## src/rtl/uart_pkg.sv

```systemverilog
// Shared UART constants, scheduler state encoding and a constant-safe clog2.
package uart_pkg;

    localparam int BAUD_END_9600 = 5208;
    localparam int FRAME_BITS    = 10;
    localparam int BYTE_W        = 8;

    typedef enum logic [0:0] {
        IDLE = 1'b0,
        BUSY = 1'b1
    } sched_state_t;

    function automatic int clog2(input int value);
        int result;
        result = 0;
        while ((1 << result) < value) result++;
        return result;
    endfunction

endpackage

```

## src/rtl/uart_tx_sched_if.sv

```systemverilog
// Requester-side and transmitter-side signals of the shared uart_tx scheduler.
interface uart_tx_sched_if
    import uart_pkg::*;
#(
    parameter int NUM_REQ = 2
);

    localparam int IDX_W = (clog2(NUM_REQ) < 1) ? 1 : clog2(NUM_REQ);

    logic [NUM_REQ-1:0]        req;
    logic [NUM_REQ*BYTE_W-1:0] req_data;
    logic [NUM_REQ-1:0]        ack;
    logic                      tx_trig;
    logic [BYTE_W-1:0]         uart_tx;
    logic                      busy;
    logic [IDX_W-1:0]          grant_id;

    // master: the byte producers; slave: the scheduler serving them
    modport master (
        output req, req_data,
        input  ack, tx_trig, uart_tx, busy, grant_id
    );

    modport slave (
        input  req, req_data,
        output ack, tx_trig, uart_tx, busy, grant_id
    );

endinterface

```

## src/rtl/uart_tx_sched_rr_pick.sv

```systemverilog
// Combinational round-robin picker: first set request strictly after ptr, wrapping.
module rr_pick #(
    parameter int NUM_REQ = 2,
    parameter int IDX_W   = 1
) (
    input  logic [NUM_REQ-1:0] req,
    input  logic [IDX_W-1:0]   ptr,
    output logic [IDX_W-1:0]   winner,
    output logic               any_req
);

    logic [IDX_W-1:0] idx;

    // NOTE: every output of a combinational block gets a default first so no path infers a latch.
    always_comb begin
        winner  = '0;
        any_req = 1'b0;
        idx     = '0;
        for (int k = 1; k <= NUM_REQ; k++) begin
            idx = IDX_W'((int'(ptr) + k) % NUM_REQ);
            if (!any_req && req[idx]) begin
                any_req = 1'b1;
                winner  = idx;
            end
        end
    end

endmodule

```

## src/rtl/uart_tx_sched.sv

```systemverilog
// Round-robin scheduler sharing one uart_tx; times each frame plus guard gap itself
// because the transmitter exposes no busy flag.
module uart_tx_sched #(
    parameter int NUM_REQ    = 2,
    parameter int BAUD_END   = uart_pkg::BAUD_END_9600,
    parameter int FRAME_BITS = uart_pkg::FRAME_BITS,
    parameter int GAP_CYC    = 16
) (
    input logic            sclk,
    input logic            s_rst,
    uart_tx_sched_if.slave bus
);

    import uart_pkg::*;

    localparam int TOTAL = BAUD_END * FRAME_BITS + GAP_CYC;
    localparam int CNT_W = clog2(TOTAL);
    localparam int IDX_W = (clog2(NUM_REQ) < 1) ? 1 : clog2(NUM_REQ);
    localparam logic [CNT_W-1:0] CNT_LAST = CNT_W'(TOTAL - 1);

    sched_state_t        state_q, state_d;
    logic [CNT_W-1:0]    cnt_q, cnt_d;
    logic [IDX_W-1:0]    ptr_q, ptr_d;
    logic [NUM_REQ-1:0]  ack_q, ack_d;
    logic                trig_q, trig_d;
    logic [BYTE_W-1:0]   tx_q, tx_d;
    logic                busy_q, busy_d;
    logic [IDX_W-1:0]    gid_q, gid_d;

    logic [IDX_W-1:0]    winner;
    logic                any_req;
    logic                grant;

    rr_pick #(
        .NUM_REQ (NUM_REQ),
        .IDX_W   (IDX_W)
    ) u_pick (
        .req     (bus.req),
        .ptr     (ptr_q),
        .winner  (winner),
        .any_req (any_req)
    );

    always_comb begin
        state_d = state_q;
        cnt_d   = cnt_q;
        ptr_d   = ptr_q;
        ack_d   = '0;
        trig_d  = 1'b0;
        tx_d    = tx_q;
        busy_d  = busy_q;
        gid_d   = gid_q;
        grant   = 1'b0;

        case (state_q)
            IDLE: grant = any_req;
            BUSY: begin
                if (cnt_q == CNT_LAST) begin
                    // slot boundary: chain straight into the next frame if anyone waits
                    if (any_req) begin
                        grant = 1'b1;
                    end else begin
                        busy_d  = 1'b0;
                        cnt_d   = '0;
                        state_d = IDLE;
                    end
                end else begin
                    cnt_d = cnt_q + CNT_W'(1);
                end
            end
            default: state_d = IDLE;
        endcase

        if (grant) begin
            for (int i = 0; i < NUM_REQ; i++) begin
                ack_d[i] = (winner == IDX_W'(i));
                if (winner == IDX_W'(i)) tx_d = bus.req_data[i*BYTE_W +: BYTE_W];
            end
            trig_d  = 1'b1;
            gid_d   = winner;
            ptr_d   = winner;
            busy_d  = 1'b1;
            cnt_d   = '0;
            state_d = BUSY;
        end
    end

    // NOTE: sequential state uses non-blocking assignments so every register samples pre-edge values.
    always_ff @(posedge sclk) begin
        if (s_rst) begin
            state_q <= IDLE;
            cnt_q   <= '0;
            ptr_q   <= IDX_W'(NUM_REQ - 1);
            ack_q   <= '0;
            trig_q  <= 1'b0;
            tx_q    <= '0;
            busy_q  <= 1'b0;
            gid_q   <= '0;
        end else begin
            state_q <= state_d;
            cnt_q   <= cnt_d;
            ptr_q   <= ptr_d;
            ack_q   <= ack_d;
            trig_q  <= trig_d;
            tx_q    <= tx_d;
            busy_q  <= busy_d;
            gid_q   <= gid_d;
        end
    end

    assign bus.ack      = ack_q;
    assign bus.tx_trig  = trig_q;
    assign bus.uart_tx  = tx_q;
    assign bus.busy     = busy_q;
    assign bus.grant_id = gid_q;

endmodule
```

## src/flat_wrapper.sv

```systemverilog
// flat-port wrapper written by rule: the top's interface ports become plain ports
module uart_tx_sched_flat import uart_pkg::*;
#(
    parameter int NUM_REQ    = 2,
    parameter int BAUD_END   = uart_pkg::BAUD_END_9600,
    parameter int FRAME_BITS = uart_pkg::FRAME_BITS,
    parameter int GAP_CYC    = 16
)
  (sclk, s_rst, bus_req, bus_req_data, bus_ack, bus_tx_trig, bus_uart_tx, bus_busy, bus_grant_id);
  uart_tx_sched_if #(.NUM_REQ(NUM_REQ)) bus_i ();
  input logic sclk;
  input logic s_rst;
  input wire logic [$bits(bus_i.req)-1:0] bus_req;
  input wire logic [$bits(bus_i.req_data)-1:0] bus_req_data;
  output wire logic [$bits(bus_i.ack)-1:0] bus_ack;
  output wire logic [$bits(bus_i.tx_trig)-1:0] bus_tx_trig;
  output wire logic [$bits(bus_i.uart_tx)-1:0] bus_uart_tx;
  output wire logic [$bits(bus_i.busy)-1:0] bus_busy;
  output wire logic [$bits(bus_i.grant_id)-1:0] bus_grant_id;
  assign bus_i.req = bus_req;
  assign bus_i.req_data = bus_req_data;
  assign bus_ack = bus_i.ack;
  assign bus_tx_trig = bus_i.tx_trig;
  assign bus_uart_tx = bus_i.uart_tx;
  assign bus_busy = bus_i.busy;
  assign bus_grant_id = bus_i.grant_id;
  uart_tx_sched #(.NUM_REQ(NUM_REQ), .BAUD_END(BAUD_END), .FRAME_BITS(FRAME_BITS), .GAP_CYC(GAP_CYC)) u_core (.sclk(sclk), .s_rst(s_rst), .bus(bus_i));
endmodule
```

## config.mk

```make
export PLATFORM = ihp-sg13g2
export DESIGN_NAME = uart_tx_sched_flat
export DESIGN_NICKNAME = d
export VERILOG_FILES = /design/src/rtl/uart_pkg.sv /design/src/rtl/uart_tx_sched_if.sv /design/src/rtl/uart_tx_sched_rr_pick.sv /design/src/rtl/uart_tx_sched.sv /design/src/flat_wrapper.sv
export SDC_FILE = /design/constraint.sdc
export NUM_CORES = 1
export LEC_CHECK = 0
export ABC_AREA = 1
export ABC_CLOCK_PERIOD_IN_PS = 1100
export BUFFER_PORTS_ARGS = -buffer_cell sg13g2_buf_4
export CAP_MARGIN = 40
export CELL_PAD_IN_SITES_DETAIL_PLACEMENT = 0
export CELL_PAD_IN_SITES_GLOBAL_PLACEMENT = 1
export CORE_ASPECT_RATIO = 1.75
export CORE_MARGIN = 22
export CORE_UTILIZATION = 39
export CTS_CLUSTER_DIAMETER = 40
export DETAILED_ROUTE_END_ITERATION = 12
export PLACE_DENSITY = 0.78
export SLEW_MARGIN = 25
export SYNTH_ARGS = -nofsm -noshare
export SYNTH_HDL_FRONTEND = slang
export SYNTH_HIERARCHICAL = 1
export SYNTH_SLANG_ARGS = --single-unit
```

## constraint.sdc

```tcl
create_clock -name sclk -period 1.1 [get_ports sclk]
set_clock_uncertainty 0.15 [all_clocks]
set_input_delay 0.22 -clock sclk [delete_from_list [all_inputs] [get_ports sclk]]
set_output_delay 0.22 -clock sclk [all_outputs]
set_load 0.005 [all_outputs]
```

Word level (Yosys, flattened, before mapping)
Cells that the tools add are included.
Storage, ports and cells
  register bits: 31
  logic and storage cells: 49
  memories: 0
  bits in writable memories: 0
  latch bits: 0
  memory bits (read-only): 0
Cells by class
  shifts and indexed selects: 0
  div/mod/pow operators: 0
  bitwise operators: 3
  reductions and logical operators: 8
  multiplexer cells: 22
  equality and inequality tests: 3
  multipliers: 0
  magnitude comparators: 2
  $add $sub $neg: 3
Operators by type and width (number)
  $mux W16: 2
  $mux W1: 18
  $add A16 B1 Y16 const B: 1
  $eq A16 B16 Y1 const B: 1
  $mux W8: 1
  $lt A1 B2 Y1 const B: 2
  $ne A2 B2 Y1 const B: 2
  $reduce_bool A2 Y1: 2
  $reduce_or A2 Y1: 2
  $not A1 Y1: 3
  $reduce_and A3 Y1: 1
  $add A1 B1 Y1 const B: 2
  $pmux W1 S2: 1
  $reduce_and A2 Y1: 1
  $logic_and A1 B1 Y1: 1
  $logic_not A1 Y1: 1

Depth between registers and ports, before layout
Gate-level depths: netlist of the first run.
  depth after elaboration: 12
  depth in mapped cells: 12

Hierarchy
The synthesis of the first run kept the hierarchy.
Modules (own cells, without submodules)
  uart_tx_sched: area each 2848.5 sq um, cells an instance 190, sequential area each 1518.7 sq um, instances 1
  rr_pick: area each 34.5 sq um, cells an instance 3, sequential area each 0.0 sq um, instances 1

Worst setup path before layout of the first run
Ideal clock, no wire load.
  kind: register to register
  from: register u_core.cnt_q[11]
  to: register u_core.gid_q (netlist: u_core/bus.grant_id)
  library setup time: 0.119 ns
  cell stages (with the launch flop): 11
  period minus slack after synthesis: 1.247 ns
  required time: 0.831 ns
  setup slack: -0.147 ns
  path buffers: 1
  arrival: 0.978 ns
  path through: dfrbpq_1 nor2b_1 nand2_1 nor2b_2 nand2_2 nand2_2 nand2_2 nand2_2 inv_2 buf_2 a21o_1
Between the ends
  cells in the longest elaborated chain, start to end: 3
RTL lines
  start, declared: line uart_tx_sched.sv:22  | logic [CNT_W-1:0] cnt_q, cnt_d;
  start signal, assigned: line uart_tx_sched.sv:101  | cnt_q <= cnt_d;
  $eq A16 B16 Y1: line uart_tx_sched.sv:58  | if (cnt_q == CNT_LAST) begin
  $mux W1: line uart_tx_sched.sv:58
  $pmux W1 S2: line uart_tx_sched.sv:55  | case (state_q)
  end signal, assigned: line uart_tx_sched.sv:107  | gid_q <= gid_d;
  end, declared: line uart_tx_sched.sv:28  | logic [IDX_W-1:0] gid_q, gid_d;
No other way between the ends.
A chain may end at the register's enable or synchronous reset.

Final worst setup path of the first run
  from: register u_core.cnt_q[4]
  to: register u_core.cnt_q[6]
Between the ends
  cells in the longest elaborated chain, start to end: 4
  elaborated cells between the ends (all ways): 8
RTL lines
  parallel branches: the longest is 4 deep, another holds $add A16 B1 Y16
Several ways; the timed one is not identified.

==> flow_metrics.env, run 1 <==
export IMPL_run_status="complete, but fails checks"
export IMPL_violated_checks="negative setup slack"
export IMPL_detailed_place_hpwl_mm=4.65
export IMPL_master_cell_of_the_clock_root_buffer="buf_4"
export IMPL_worstSkewPairLatency_ns=0.22
export IMPL_p_sw_uw=384
export IMPL_htreeDepth=3
export IMPL_drc=0
export IMPL_num_antenna_cells=0
export IMPL_finalSetupViolations=29
export IMPL_detail_route_wirelength_mm=6.02
export IMPL_netlist_top_cell_by_area="dfrbpq_1"
export IMPL_global_route_usage_total_pct=5.39
export IMPL_synthDominantCellAreaShare_pct=52.7
export IMPL_clk_transition_reported_paths_ns=0.04
export IMPL_grt_start_max_net_pins=9
export IMPL_report_power_total_uw=2420
export IMPL_yosysUniqueCellTypes=25
export IMPL_max_clock_path_buffers=2
export IMPL_die_area_sq_um=17200
export IMPL_synth_seq_area_share_pct=52.7
export IMPL_relSlewSlack_pct=94.1
export IMPL_timing_worst_setup_path_type="flop to flop"
export IMPL_final_min_clock_period_ns=1.31
export IMPL_place_port_buffers=32
export IMPL_vias=1555
export IMPL_endpoints_failing_hold=0
export IMPL_numClockSinks=31
export IMPL_nNetsFinal=355
export IMPL_share_clk_of_total_power_pct=24.4
export IMPL_synth_cells=193
export IMPL_area_growth_syn_to_layout_pct=60.2
export IMPL_setup_repair_after_global_routing_missed_its_margin="true"
export IMPL_number_of_global_route_vias_before_repair=1542
export IMPL_tapcell_inserted=0
export IMPL_std_cell_rows=29
export IMPL_clock_fmax_mhz=766
export IMPL_p_sw_share_pct=15.9
export IMPL_holdCritPathClass="input port to flop"
export IMPL_crit_path_end_kind="flop"
export IMPL_grt_ovfl_total=0
export IMPL_dr_max_layer_used="Metal4"
export IMPL_count_of_routing_violations_after_the_opening_detailed_route_iteration=52
export IMPL_horizontal_die_dimension_um=109
export IMPL_drt_antenna_violating_nets=0
export IMPL_vias_per_cell=4.63
export IMPL_power_density_cell_area_nw_per_um2=523
export IMPL_critical_path_arrival_ns=1.26
export IMPL_yosysWarningCount=5
export IMPL_timing_max_transition_violations_final=0
export IMPL_placed_cells=307
export IMPL_metal3RoutedLength_mm=2.03
export IMPL_synth_seq_cells=31
export IMPL_comb_power_share_pct=9.7
export IMPL_tritoncts_clock_tree="built"
export IMPL_layoutNonFillerInstCount=336
export IMPL_tritoncts_buffers=9
export IMPL_power_leakage_uw=0.179
export IMPL_seqPwrFrac_pct=65.8
export IMPL_drive_above_1_share_pct=40.5
export IMPL_max_vdd_ir_drop_v=0.00936
export IMPL_timing_critical_path_fanout_max=7
export IMPL_postSynthAreaPerCell_sq_um=14.9
export IMPL_worst_setup_path_start_kind="flop"
export IMPL_worst_pin_slew_ns=0.147
export IMPL_placeableCoreArea_sq_um=7100
export IMPL_post_route_fraction_of_the_period_consumed_by_the_critical_path_pct=119
export IMPL_worstPathRequired_ns=1.05
export IMPL_max_cap_violations=0
export IMPL_antenna_violations_before_repair=0
export IMPL_totalNegativeSetupSlack_ns=-4.42
export IMPL_die_height_um=158
export IMPL_routabilityCongestion=0.531
export IMPL_post_place_ws_ns=-0.214
export IMPL_synthTopCellsByArea="dfrbpq_1 (53%), nand2_1 (9.8%), nand3_1 (6.0%)"
export IMPL_routedWlPerCell_um=17.9
export IMPL_post_route_worst_setup_slack_ns=-0.206
export IMPL_floorplan_initialDensity_pct=40.6
export IMPL_io_pins=33
export IMPL_metal4_wirelength_um=210
export IMPL_wirelength_metal2_mm=3.78
export IMPL_detail_route_first_pass_iterations=4
export IMPL_number_of_max_fanout_violations_in_the_final_report=0
export IMPL_synthesis_area_sq_um=2880
export IMPL_intPower_uw=2030
export IMPL_layout_cell_area_non_filler_sq_um=4620
export IMPL_grt_first_pass_wirelength_mm=9.69
export IMPL_postPlaceCellArea_sq_um=4140
[metal layers]
layer / vias up / global-route usage (%)
Metal1: 907 / -
Metal3: 22 / 6.64
Metal5: - / 0
Metal4: 0 / 0
Metal2: 626 / 16.5
[timing repair]
action / in CTS / in global routing
pin swaps: 19 / 19
setup endpoints to repair: 29 / 30
hold endpoints to repair: 2 / 1
setup buffers: 11 / 7
resized for setup: 27 / 19
hold buffers: 1 / 1
[Yosys cell counts, drive strengths merged]
cell and n:
nand2 49, dfrbpq 31, nor2 24, nand3 19, inv 18, nor3 14, nor2b 12, a21oi 9
o21ai 4, a22oi 3, and2 2, buf 2, nand4 2, a21o 1, nand2b 1, tiehi 1
xnor2 1
[registers in the layout (all words and copies together), names as in the netlist]
name                 cells
u_core/bus.ack           2
u_core/bus.grant_id      1
u_core/ptr_q             1
u_core/bus.uart_tx       8
u_core/bus.tx_trig       1
u_core/cnt_q            16
u_core/bus.busy          1
u_core/state_q           1
[worst paths after layout]
kind | slack (ns) | startpoint | cells after the start | end
hold reg to reg | 0.16 | u_core/bus.busy$_SDFFE_PP0P_ | 2 | u_core/bus.busy$_SDFFE_PP0P_
hold / removal | 0.02 | bus_req_data[12] | 3 | u_core/bus.uart_tx[4]$_SDFFE_PP0P_
setup reg to reg | -0.21 | u_core/cnt_q[4]$_SDFFE_PP0P_ | 11 | u_core/cnt_q[6]$_SDFFE_PP0P_
setup / recovery | -0.21 | u_core/cnt_q[4]$_SDFFE_PP0P_ | 11 | u_core/cnt_q[6]$_SDFFE_PP0P_
[cell families (layout without fill, tap and decap cells)]
family                    Yosys count  in the layout  synth area share (%)
other                               1             31                 0.252
and+or+nand+nor                   123            123                  36.5
DFF                                31             31                  52.7
buffers and inverters              20            133                  4.22
xor gates and xnor gates            1              1                 0.503
AOI/OAI and AO/OA                  17             17                  5.85
[metrics by stage]
step           hold WS (ns)  util, %
2_1_floorplan         0.121        -
3_3_place_gp          0.143     58.3
3_5_place_dp          0.146     58.3
4_1_cts             0.00534     63.3
5_1_grt            0.000203     65.0
6_report             0.0167     65.0
[cell usage in the layout, fill, tap and decap left out, types with 2 or more instances in the layout]
cell	instances
a21oi_1	3
a21oi_2	6
a22oi_1	3
and2_1	2
buf_1	55
buf_2	9
buf_4	42
buf_8	5
dfrbpq_1	20
dfrbpq_2	11
dlygate4sd3_1	2
inv_1	14
inv_2	3
inv_4	2
nand2_1	27
nand2_2	22
nand3_1	19
nand4_1	2
nor2_1	7
nor2_2	17
nor2b_1	6
nor2b_2	6
nor3_1	2
nor3_2	12
o21ai_1	4
tiehi	31
[power by group through the flow]
stage	clock network, uW	logic [uW]	registers [uW]
floorplan	0	78.7	1600
global placement	0	210	1600
detailed placement	0	211	1610
CTS	613	222	1590
global route	662	257	1590
finish	590	235	1590
[final cells by class]
type / count / area (sq um)
fill: 416 / 2490
sequential: 31 / 1540
multi-input combinational: 141 / 1450
timing repair buffer: 103 / 1140
tie: 31 / 225
clock buffer: 11 / 145
inverter: 18 / 114
clock inverter: 1 / 5.44
[critical path, cell delays in order, from the launching register on]
cell	delay (ns)
dfrbpq_2	0.19
nand2_2	0.06
nor2_2	0.09
nand2_2	0.10
buf_1	0.08
inv_1	0.03
nand3_1	0.08
nand2_2	0.11
buf_2	0.12
nor2_2	0.05
and2_1	0.09
nor3_2	0.05
Power figures use the tool's default switching activity.
==> run 2: changes to the inputs <==
--- a/config.mk
+++ b/config.mk
@@ -7,7 +7,7 @@
 export LEC_CHECK = 0
 export ABC_AREA = 1
 export ABC_CLOCK_PERIOD_IN_PS = 1100
-export BUFFER_PORTS_ARGS = -buffer_cell sg13g2_buf_4
+export BUFFER_PORTS_ARGS = -buffer_cell sg13g2_buf_2
 export CAP_MARGIN = 40
 export CELL_PAD_IN_SITES_DETAIL_PLACEMENT = 0
 export CELL_PAD_IN_SITES_GLOBAL_PLACEMENT = 1
@@ -22,3 +22,4 @@
 export SYNTH_HDL_FRONTEND = slang
 export SYNTH_HIERARCHICAL = 1
 export SYNTH_SLANG_ARGS = --single-unit
+export TNS_END_PERCENT = 50
==> constraint.sdc (replaced) <==
create_clock -name sclk -period 1.1 [get_ports sclk]
set_clock_uncertainty 0.15 [all_clocks]
set_input_delay 0.11 -clock sclk [delete_from_list [all_inputs] [get_ports sclk]]
set_output_delay 0.11 -clock sclk [all_outputs]
set_load 0.005 [all_outputs]
==> flow_metrics.env, run 2 (synthesis gave the netlist of run 1 again) <==
export IMPL_grt_first_pass_wirelength_mm=9.82
export IMPL_worstPathRequired_ns=1.04
export IMPL_max_flop_register="u_core/cnt_q"
export IMPL_finalCoreUtilization_pct=63.9
export IMPL_clock_fmax_mhz=781
export IMPL_critical_path_arrival_ns=1.22
export IMPL_max_cap_violations=0
export IMPL_max_vdd_ir_drop_v=0.00755
export IMPL_p_sw_share_pct=16.4
export IMPL_final_min_clock_period_ns=1.28
export IMPL_worst_r2r_endpoint="u_core/cnt_q[12]$_SDFFE_PP0P_"
export IMPL_tapcell_inserted=0
export IMPL_crit_chain="nand2_2, nor2_2, nand2_2, buf_1, inv_1, nand3_1, nand2_2, buf_1, nor2_2, and2_1, nor3_2"
export IMPL_worst_path_most_repeated_cell="nand2_2"
export IMPL_number_of_max_fanout_violations_in_the_final_report=0
export IMPL_detail_route_first_pass_iterations=4
export IMPL_comb_power_share_pct=9.7
export IMPL_holdCritStartpoint="bus_req[0]"
export IMPL_run_status="complete, but fails checks"
export IMPL_timing_worst_setup_path_type="flop to flop"
export IMPL_place_port_buffers=32
export IMPL_final_seq_area_sq_um=1530
export IMPL_worst_setup_path_start_kind="flop"
export IMPL_power_leakage_uw=0.187
export IMPL_violated_checks="negative setup slack"
export IMPL_htreeDepth=3
export IMPL_number_of_global_route_vias_before_repair=1596
export IMPL_gr_usage_metal3_pct=6.95
export IMPL_crit_path_max_incr_delay_ns=0.19
export IMPL_grt_metal4_usage_pct=0
export IMPL_critical_path_slowest_cell="dfrbpq_1"
export IMPL_grt_start_max_net_pins=9
export IMPL_multi_input_area_sq_um=1360
export IMPL_crit_path_end_kind="flop"
export IMPL_die_area_sq_um=17200
export IMPL_detail_route_wirelength_mm=6.21
export IMPL_tritoncts_clock_tree="built"
export IMPL_fin_hold_ws_ns=0.123
export IMPL_worst_r2r_cell_count=11
export IMPL_tritoncts_buffers=9
export IMPL_horizontal_die_dimension_um=109
export IMPL_max_ffs_per_register=16
export IMPL_critPathTopFamily="simple AND/OR/NAND/NOR gates"
export IMPL_num_antenna_cells=0
export IMPL_numClockSinks=31
export IMPL_regToRegStartpoint="u_core/cnt_q[5]$_SDFFE_PP0P_"
export IMPL_drive_above_1_share_pct=31.9
export IMPL_post_route_worst_setup_slack_ns=-0.180
export IMPL_nNetsFinal=363
export IMPL_routedWlPerCell_um=18.0
export IMPL_worstSkewPairLatency_ns=0.22
export IMPL_share_clk_of_total_power_pct=25.2
export IMPL_drc=0
export IMPL_metal3RoutedLength_mm=2.10
export IMPL_report_power_total_uw=2440
export IMPL_worst_pin_slew_ns=0.145
export IMPL_power_density_cell_area_nw_per_um2=537
export IMPL_timing_hold_worst_path_depth=5
export IMPL_holdCritPathClass="input port to flop"
export IMPL_timing_critical_path_fanout_max=5
export IMPL_io_pins=33
export IMPL_timing_max_transition_violations_final=0
export IMPL_placeableCoreArea_sq_um=7100
export IMPL_leading_cell_type_in_the_layout_fill_and_taps_excluded="buf_1"
export IMPL_antenna_violations_before_repair=0
export IMPL_metal2_usage_pct=16.4
export IMPL_post_route_fraction_of_the_period_consumed_by_the_critical_path_pct=116
export IMPL_detailed_place_hpwl_mm=4.79
export IMPL_holdPathEnd="u_core/bus.ack[0]$_SDFF_PP0_"
export IMPL_drt_antenna_violating_nets=0
export IMPL_fillers=389
export IMPL_std_cell_rows=29
export IMPL_commonest_cells_after_routing_fill_and_taps_aside="buf_1 (52), buf_2 (39), tiehi (31)"
export IMPL_wirelength_metal2_mm=4.06
export IMPL_relSlewSlack_pct=94.2
export IMPL_floorplan_initialDensity_pct=40.6
export IMPL_finalSetupViolations=29
export IMPL_metal4_wirelength_um=45
export IMPL_clk_transition_reported_paths_ns=0.04
export IMPL_vias=1628
export IMPL_cp_num_buf_inv=3
export IMPL_setup_repair_after_global_routing_missed_its_margin="true"
export IMPL_seqPwrFrac_pct=65.2
export IMPL_p_sw_uw=399
export IMPL_die_height_um=158
export IMPL_intPower_uw=2040
export IMPL_grt_busiest_layer="Metal2"
export IMPL_count_of_routing_violations_after_the_opening_detailed_route_iteration=59
export IMPL_grt_ovfl_total=0
export IMPL_area_growth_syn_to_layout_pct=57.5
export IMPL_worst_case_register_to_register_setup_slack_ns=-0.18
export IMPL_global_route_usage_total_pct=5.47
export IMPL_max_clock_path_buffers=2
export IMPL_vias_per_cell=4.72
export IMPL_routabilityCongestion=0.513
export IMPL_endpoints_failing_hold=0
export IMPL_master_cell_of_the_clock_root_buffer="buf_4"
==> run 2: cell count changes in the layout (fill, tap and decap cells not counted), sizes merged <==
cell	change
buf	-6
dlygate4sd3	+15
==> run 2: through the flow <==
step / instance area, sq um / std cells / TNS (ns) / setup slack, ns
floorplan: 3180 / 223 / -1.53 / -0.106
global placement: 3960 / 309 / -4.39 / -0.190
detailed placement: 3960 / 309 / -4.68 / -0.192
CTS: 4490 / 343 / -4.49 / -0.197
global route: 4540 / 345 / -6.82 / -0.275
finish: 4540 / 345 / -3.92 / -0.180
==> run 2: worst reg2reg max path, stage delays in order (launching register included) <==
cell	delay, ns
dfrbpq_1	0.19
nand2_2	0.06
nor2_2	0.09
nand2_2	0.08
buf_1	0.08
inv_1	0.03
nand3_1	0.09
nand2_2	0.09
buf_1	0.09
nor2_2	0.05
and2_1	0.08
nor3_2	0.06
==> run 2: metal layers <==
layer | part of all wire [%] | vias up
Metal3 | 34 | 12
Metal4 | 0.72 | 0
Metal2 | 65 | 688
Metal1 | - | 928
Metal5 | 0 | -
==> run 2: cell type report <==
type | count | share of cell area, %
Sequential cell | 31 | 33.8
Multi-Input combinational cell | 141 | 29.9
Timing Repair Buffer | 111 | 25.3
Tie cell | 31 | 4.95
Clock buffer | 12 | 3.36
Inverter | 18 | 2.56
Clock inverter | 1 | 0.120
==> run 2: timing repair <==
| item | 4_1_cts | 5_1_grt |
|---|---|---|
| pin swaps | 9 | 5 |
| endpoints found under the hold margin | 13 | 4 |
| hold buffers | 16 | 1 |
| gates resized for setup | 21 | 10 |
| setup buffers | 5 | 1 |
| endpoints found under the setup margin | 30 | 31 |
| cloned | 0 | 0 |
==> run 2: power groups by stage <==
| stage | clock network [uW] | logic (uW) | registers, uW |
|---|---|---|---|
| 5_1_grt | 693 | 257 | 1590 |
| 2_1_floorplan | 0 | 75.8 | 1600 |
| 3_3_place_gp | 0 | 186 | 1600 |
| 6_report | 614 | 235 | 1590 |
| 4_1_cts | 632 | 229 | 1590 |
| 3_5_place_dp | 0 | 187 | 1600 |
==> run 2: worst max-delay path by stage <==
stage	slack, ns	cells after the start	end	from
6_report	-0.18	11	u_core/cnt_q[12]$_SDFFE_PP0P_	u_core/cnt_q[5]$_SDFFE_PP0P_
5_1_grt	-0.28	11	u_core/bus.uart_tx[3]$_SDFFE_PP0P_	u_core/cnt_q[5]$_SDFFE_PP0P_
4_1_cts	-0.20	11	u_core/bus.uart_tx[1]$_SDFFE_PP0P_	u_core/cnt_q[4]$_SDFFE_PP0P_
3_5_place_dp	-0.19	10	u_core/bus.uart_tx[5]$_SDFFE_PP0P_	u_core/cnt_q[12]$_SDFFE_PP0P_
3_3_place_gp	-0.19	9	u_core/cnt_q[10]$_SDFFE_PP0P_	u_core/cnt_q[12]$_SDFFE_PP0P_
2_1_floorplan	-0.11	10	u_core/bus.uart_tx[0]$_SDFFE_PP0P_	u_core/cnt_q[0]$_SDFFE_PP0P_
==> run 3: changes to the inputs <==
--- a/config.mk
+++ b/config.mk
@@ -8,7 +8,7 @@
 export ABC_AREA = 1
 export ABC_CLOCK_PERIOD_IN_PS = 1100
 export BUFFER_PORTS_ARGS = -buffer_cell sg13g2_buf_2
-export CAP_MARGIN = 40
+export CAP_MARGIN = 0
 export CELL_PAD_IN_SITES_DETAIL_PLACEMENT = 0
 export CELL_PAD_IN_SITES_GLOBAL_PLACEMENT = 1
 export CORE_ASPECT_RATIO = 1.75
@@ -17,6 +17,7 @@
 export CTS_CLUSTER_DIAMETER = 40
 export DETAILED_ROUTE_END_ITERATION = 12
 export PLACE_DENSITY = 0.78
+export SKIP_LAST_GASP = 1
 export SLEW_MARGIN = 25
 export SYNTH_ARGS = -nofsm -noshare
 export SYNTH_HDL_FRONTEND = slang
==> flow_metrics.env, run 3 (synthesis gave the netlist of run 1 again) <==
export IMPL_die_area_sq_um=17200
export IMPL_worst_pin_slew_ns=0.214
export IMPL_post_route_fraction_of_the_period_consumed_by_the_critical_path_pct=117
export IMPL_antenna_violations_before_repair=0
export IMPL_finalSetupViolations=29
export IMPL_finalCoreUtilization_pct=63.5
export IMPL_routedWlPerCell_um=18.0
export IMPL_max_vdd_ir_drop_v=0.00741
export IMPL_detailed_place_hpwl_mm=4.79
export IMPL_metal3RoutedLength_mm=2.09
export IMPL_crit_chain="nand2_2, nor2b_2, nand2_2, buf_1, inv_1, nand3_1, nand2_2, buf_1, nor2_2, and2_1, nor3_1"
export IMPL_grt_ovfl_total=0
export IMPL_worstSkewPairLatency_ns=0.22
export IMPL_detail_route_first_pass_iterations=4
export IMPL_multi_input_area_sq_um=1340
export IMPL_tritoncts_clock_tree="built"
export IMPL_violated_checks="negative setup slack"
export IMPL_die_height_um=158
export IMPL_power_density_cell_area_nw_per_um2=540
export IMPL_worst_path_most_repeated_cell="nand2_2"
export IMPL_global_route_usage_total_pct=5.43
export IMPL_tapcell_inserted=0
export IMPL_metal4_wirelength_um=110
export IMPL_holdCritPathClass="input port to flop"
export IMPL_critical_path_arrival_ns=1.22
export IMPL_endpoints_failing_hold=0
export IMPL_timing_worst_setup_path_type="flop to flop"
export IMPL_vias_per_cell=4.69
export IMPL_placeableCoreArea_sq_um=7100
export IMPL_floorplan_initialDensity_pct=40.6
export IMPL_worst_r2r_cell_count=11
export IMPL_tritoncts_buffers=9
export IMPL_worstPathRequired_ns=1.04
export IMPL_commonest_cells_after_routing_fill_and_taps_aside="buf_1 (54), buf_2 (37), tiehi (31)"
export IMPL_grt_start_max_net_pins=9
export IMPL_nNetsFinal=363
export IMPL_post_route_worst_setup_slack_ns=-0.186
export IMPL_grt_first_pass_wirelength_mm=9.75
export IMPL_numClockSinks=31
export IMPL_max_clock_path_buffers=2
export IMPL_max_ffs_per_register=16
export IMPL_relSlewSlack_pct=91.5
export IMPL_io_pins=33
export IMPL_leading_cell_type_in_the_layout_fill_and_taps_excluded="buf_1"
export IMPL_std_cell_rows=29
export IMPL_place_port_buffers=32
export IMPL_final_seq_area_sq_um=1530
export IMPL_timing_max_transition_violations_final=0
export IMPL_max_flop_register="u_core/cnt_q"
export IMPL_vias=1618
export IMPL_detail_route_wirelength_mm=6.20
export IMPL_critical_path_slowest_cell="dfrbpq_2"
export IMPL_fillers=387
export IMPL_drive_above_1_share_pct=29.9
export IMPL_number_of_global_route_vias_before_repair=1589
export IMPL_timing_hold_worst_path_depth=5
export IMPL_timing_critical_path_fanout_max=5
export IMPL_clk_transition_reported_paths_ns=0.04
export IMPL_clock_fmax_mhz=778
export IMPL_power_leakage_uw=0.189
export IMPL_cp_num_buf_inv=3
export IMPL_crit_path_end_kind="flop"
export IMPL_final_min_clock_period_ns=1.29
export IMPL_htreeDepth=3
export IMPL_critPathTopFamily="simple AND/OR/NAND/NOR gates"
export IMPL_drc=0
export IMPL_horizontal_die_dimension_um=109
export IMPL_number_of_max_fanout_violations_in_the_final_report=0
export IMPL_crit_path_max_incr_delay_ns=0.19
export IMPL_worst_setup_path_start_kind="flop"
export IMPL_cell_count_along_the_critical_path=11
export IMPL_num_antenna_cells=0
export IMPL_drt_antenna_violating_nets=0
export IMPL_run_status="complete, but fails checks"
export IMPL_max_cap_violations=0
export IMPL_routabilityCongestion=0.513
export IMPL_count_of_routing_violations_after_the_opening_detailed_route_iteration=76
export IMPL_area_growth_syn_to_layout_pct=56.5
export IMPL_post_place_ws_ns=-0.192
export IMPL_wirelength_metal2_mm=4.00
export IMPL_dr_max_layer_used="Metal4"
export IMPL_master_cell_of_the_clock_root_buffer="buf_4"
export IMPL_setup_repair_after_global_routing_missed_its_margin="true"
## run 3: cell count changes in the layout (fill, tap and decap cells not counted)
cell,change
nor3_2,-1
nor2b_1,+1
inv_4,-1
buf_2,-2
nand2_2,-2
buf_1,+2
nor2b_2,-1
a21oi_1,+1
a21oi_2,-1
inv_2,+1
nor3_1,+1
nand2_1,+2
## run 3: layout make-up
type | instances | share of cell area (%)
Sequential cell | 31 | 34.0
Multi-Input combinational cell | 141 | 29.6
Timing Repair Buffer | 111 | 25.4
Tie cell | 31 | 4.99
Clock buffer | 12 | 3.38
Inverter | 18 | 2.49
Clock inverter | 1 | 0.121
## run 3: stage by stage
| stage | power, uW | area, sq um | TNS (ns) | std cells | hold slack, ns |
|---|---|---|---|---|---|
| 3_5_place_dp | 1790 | 3960 | -4.68 | 309 | 0.141 |
| 4_1_cts | 2450 | 4460 | -4.63 | 343 | -0.105 |
| 5_1_grt | 2540 | 4510 | -6.94 | 345 | 0.117 |
| 2_1_floorplan | 1680 | 3180 | -1.53 | 223 | 0.0127 |
| 3_3_place_gp | 1790 | 3960 | -4.39 | 309 | 0.134 |
| 6_report | 2430 | 4510 | -4.12 | 345 | 0.129 |
## run 3: what timing repair did
action,CTS,global route
hold buffers,16,1
pin swaps,8,3
setup buffers,5,1
gates resized for setup,14,9
hold endpoints to repair,12,4
setup endpoints to repair,30,30
## run 3: power breakdown
group / internal (uW) / switching, uW / total, uW
Combinational: 132 / 99.8 / 232
Sequential: 1570 / 15.2 / 1590
Clock: 332 / 281 / 614
Total: 2040 / 397 / 2430
## run 3: worst paths after layout
path | slack, ns | startpoint | endpoint
setup / recovery | -0.19 | u_core/cnt_q[0]$_SDFFE_PP0P_ | u_core/cnt_q[12]$_SDFFE_PP0P_
hold / removal | 0.13 | bus_req[0] | u_core/bus.ack[0]$_SDFF_PP0_
setup reg to reg | -0.19 | u_core/cnt_q[0]$_SDFFE_PP0P_ | u_core/cnt_q[12]$_SDFFE_PP0P_
hold reg to reg | 0.16 | u_core/bus.busy$_SDFFE_PP0P_ | u_core/bus.busy$_SDFFE_PP0P_
## run 3: worst min-delay path, cell delays in order
cell	delay (ns)
buf_2	0.06
buf_1	0.07
a21oi_2	0.08
nor3_2	0.06
buf_1	0.08
## run 3: layer usage
layer	track usage [%]	vias up
Metal3	6.88	14
Metal5	0	-
Metal2	16.4	677
Metal1	-	927
Metal4	0	0
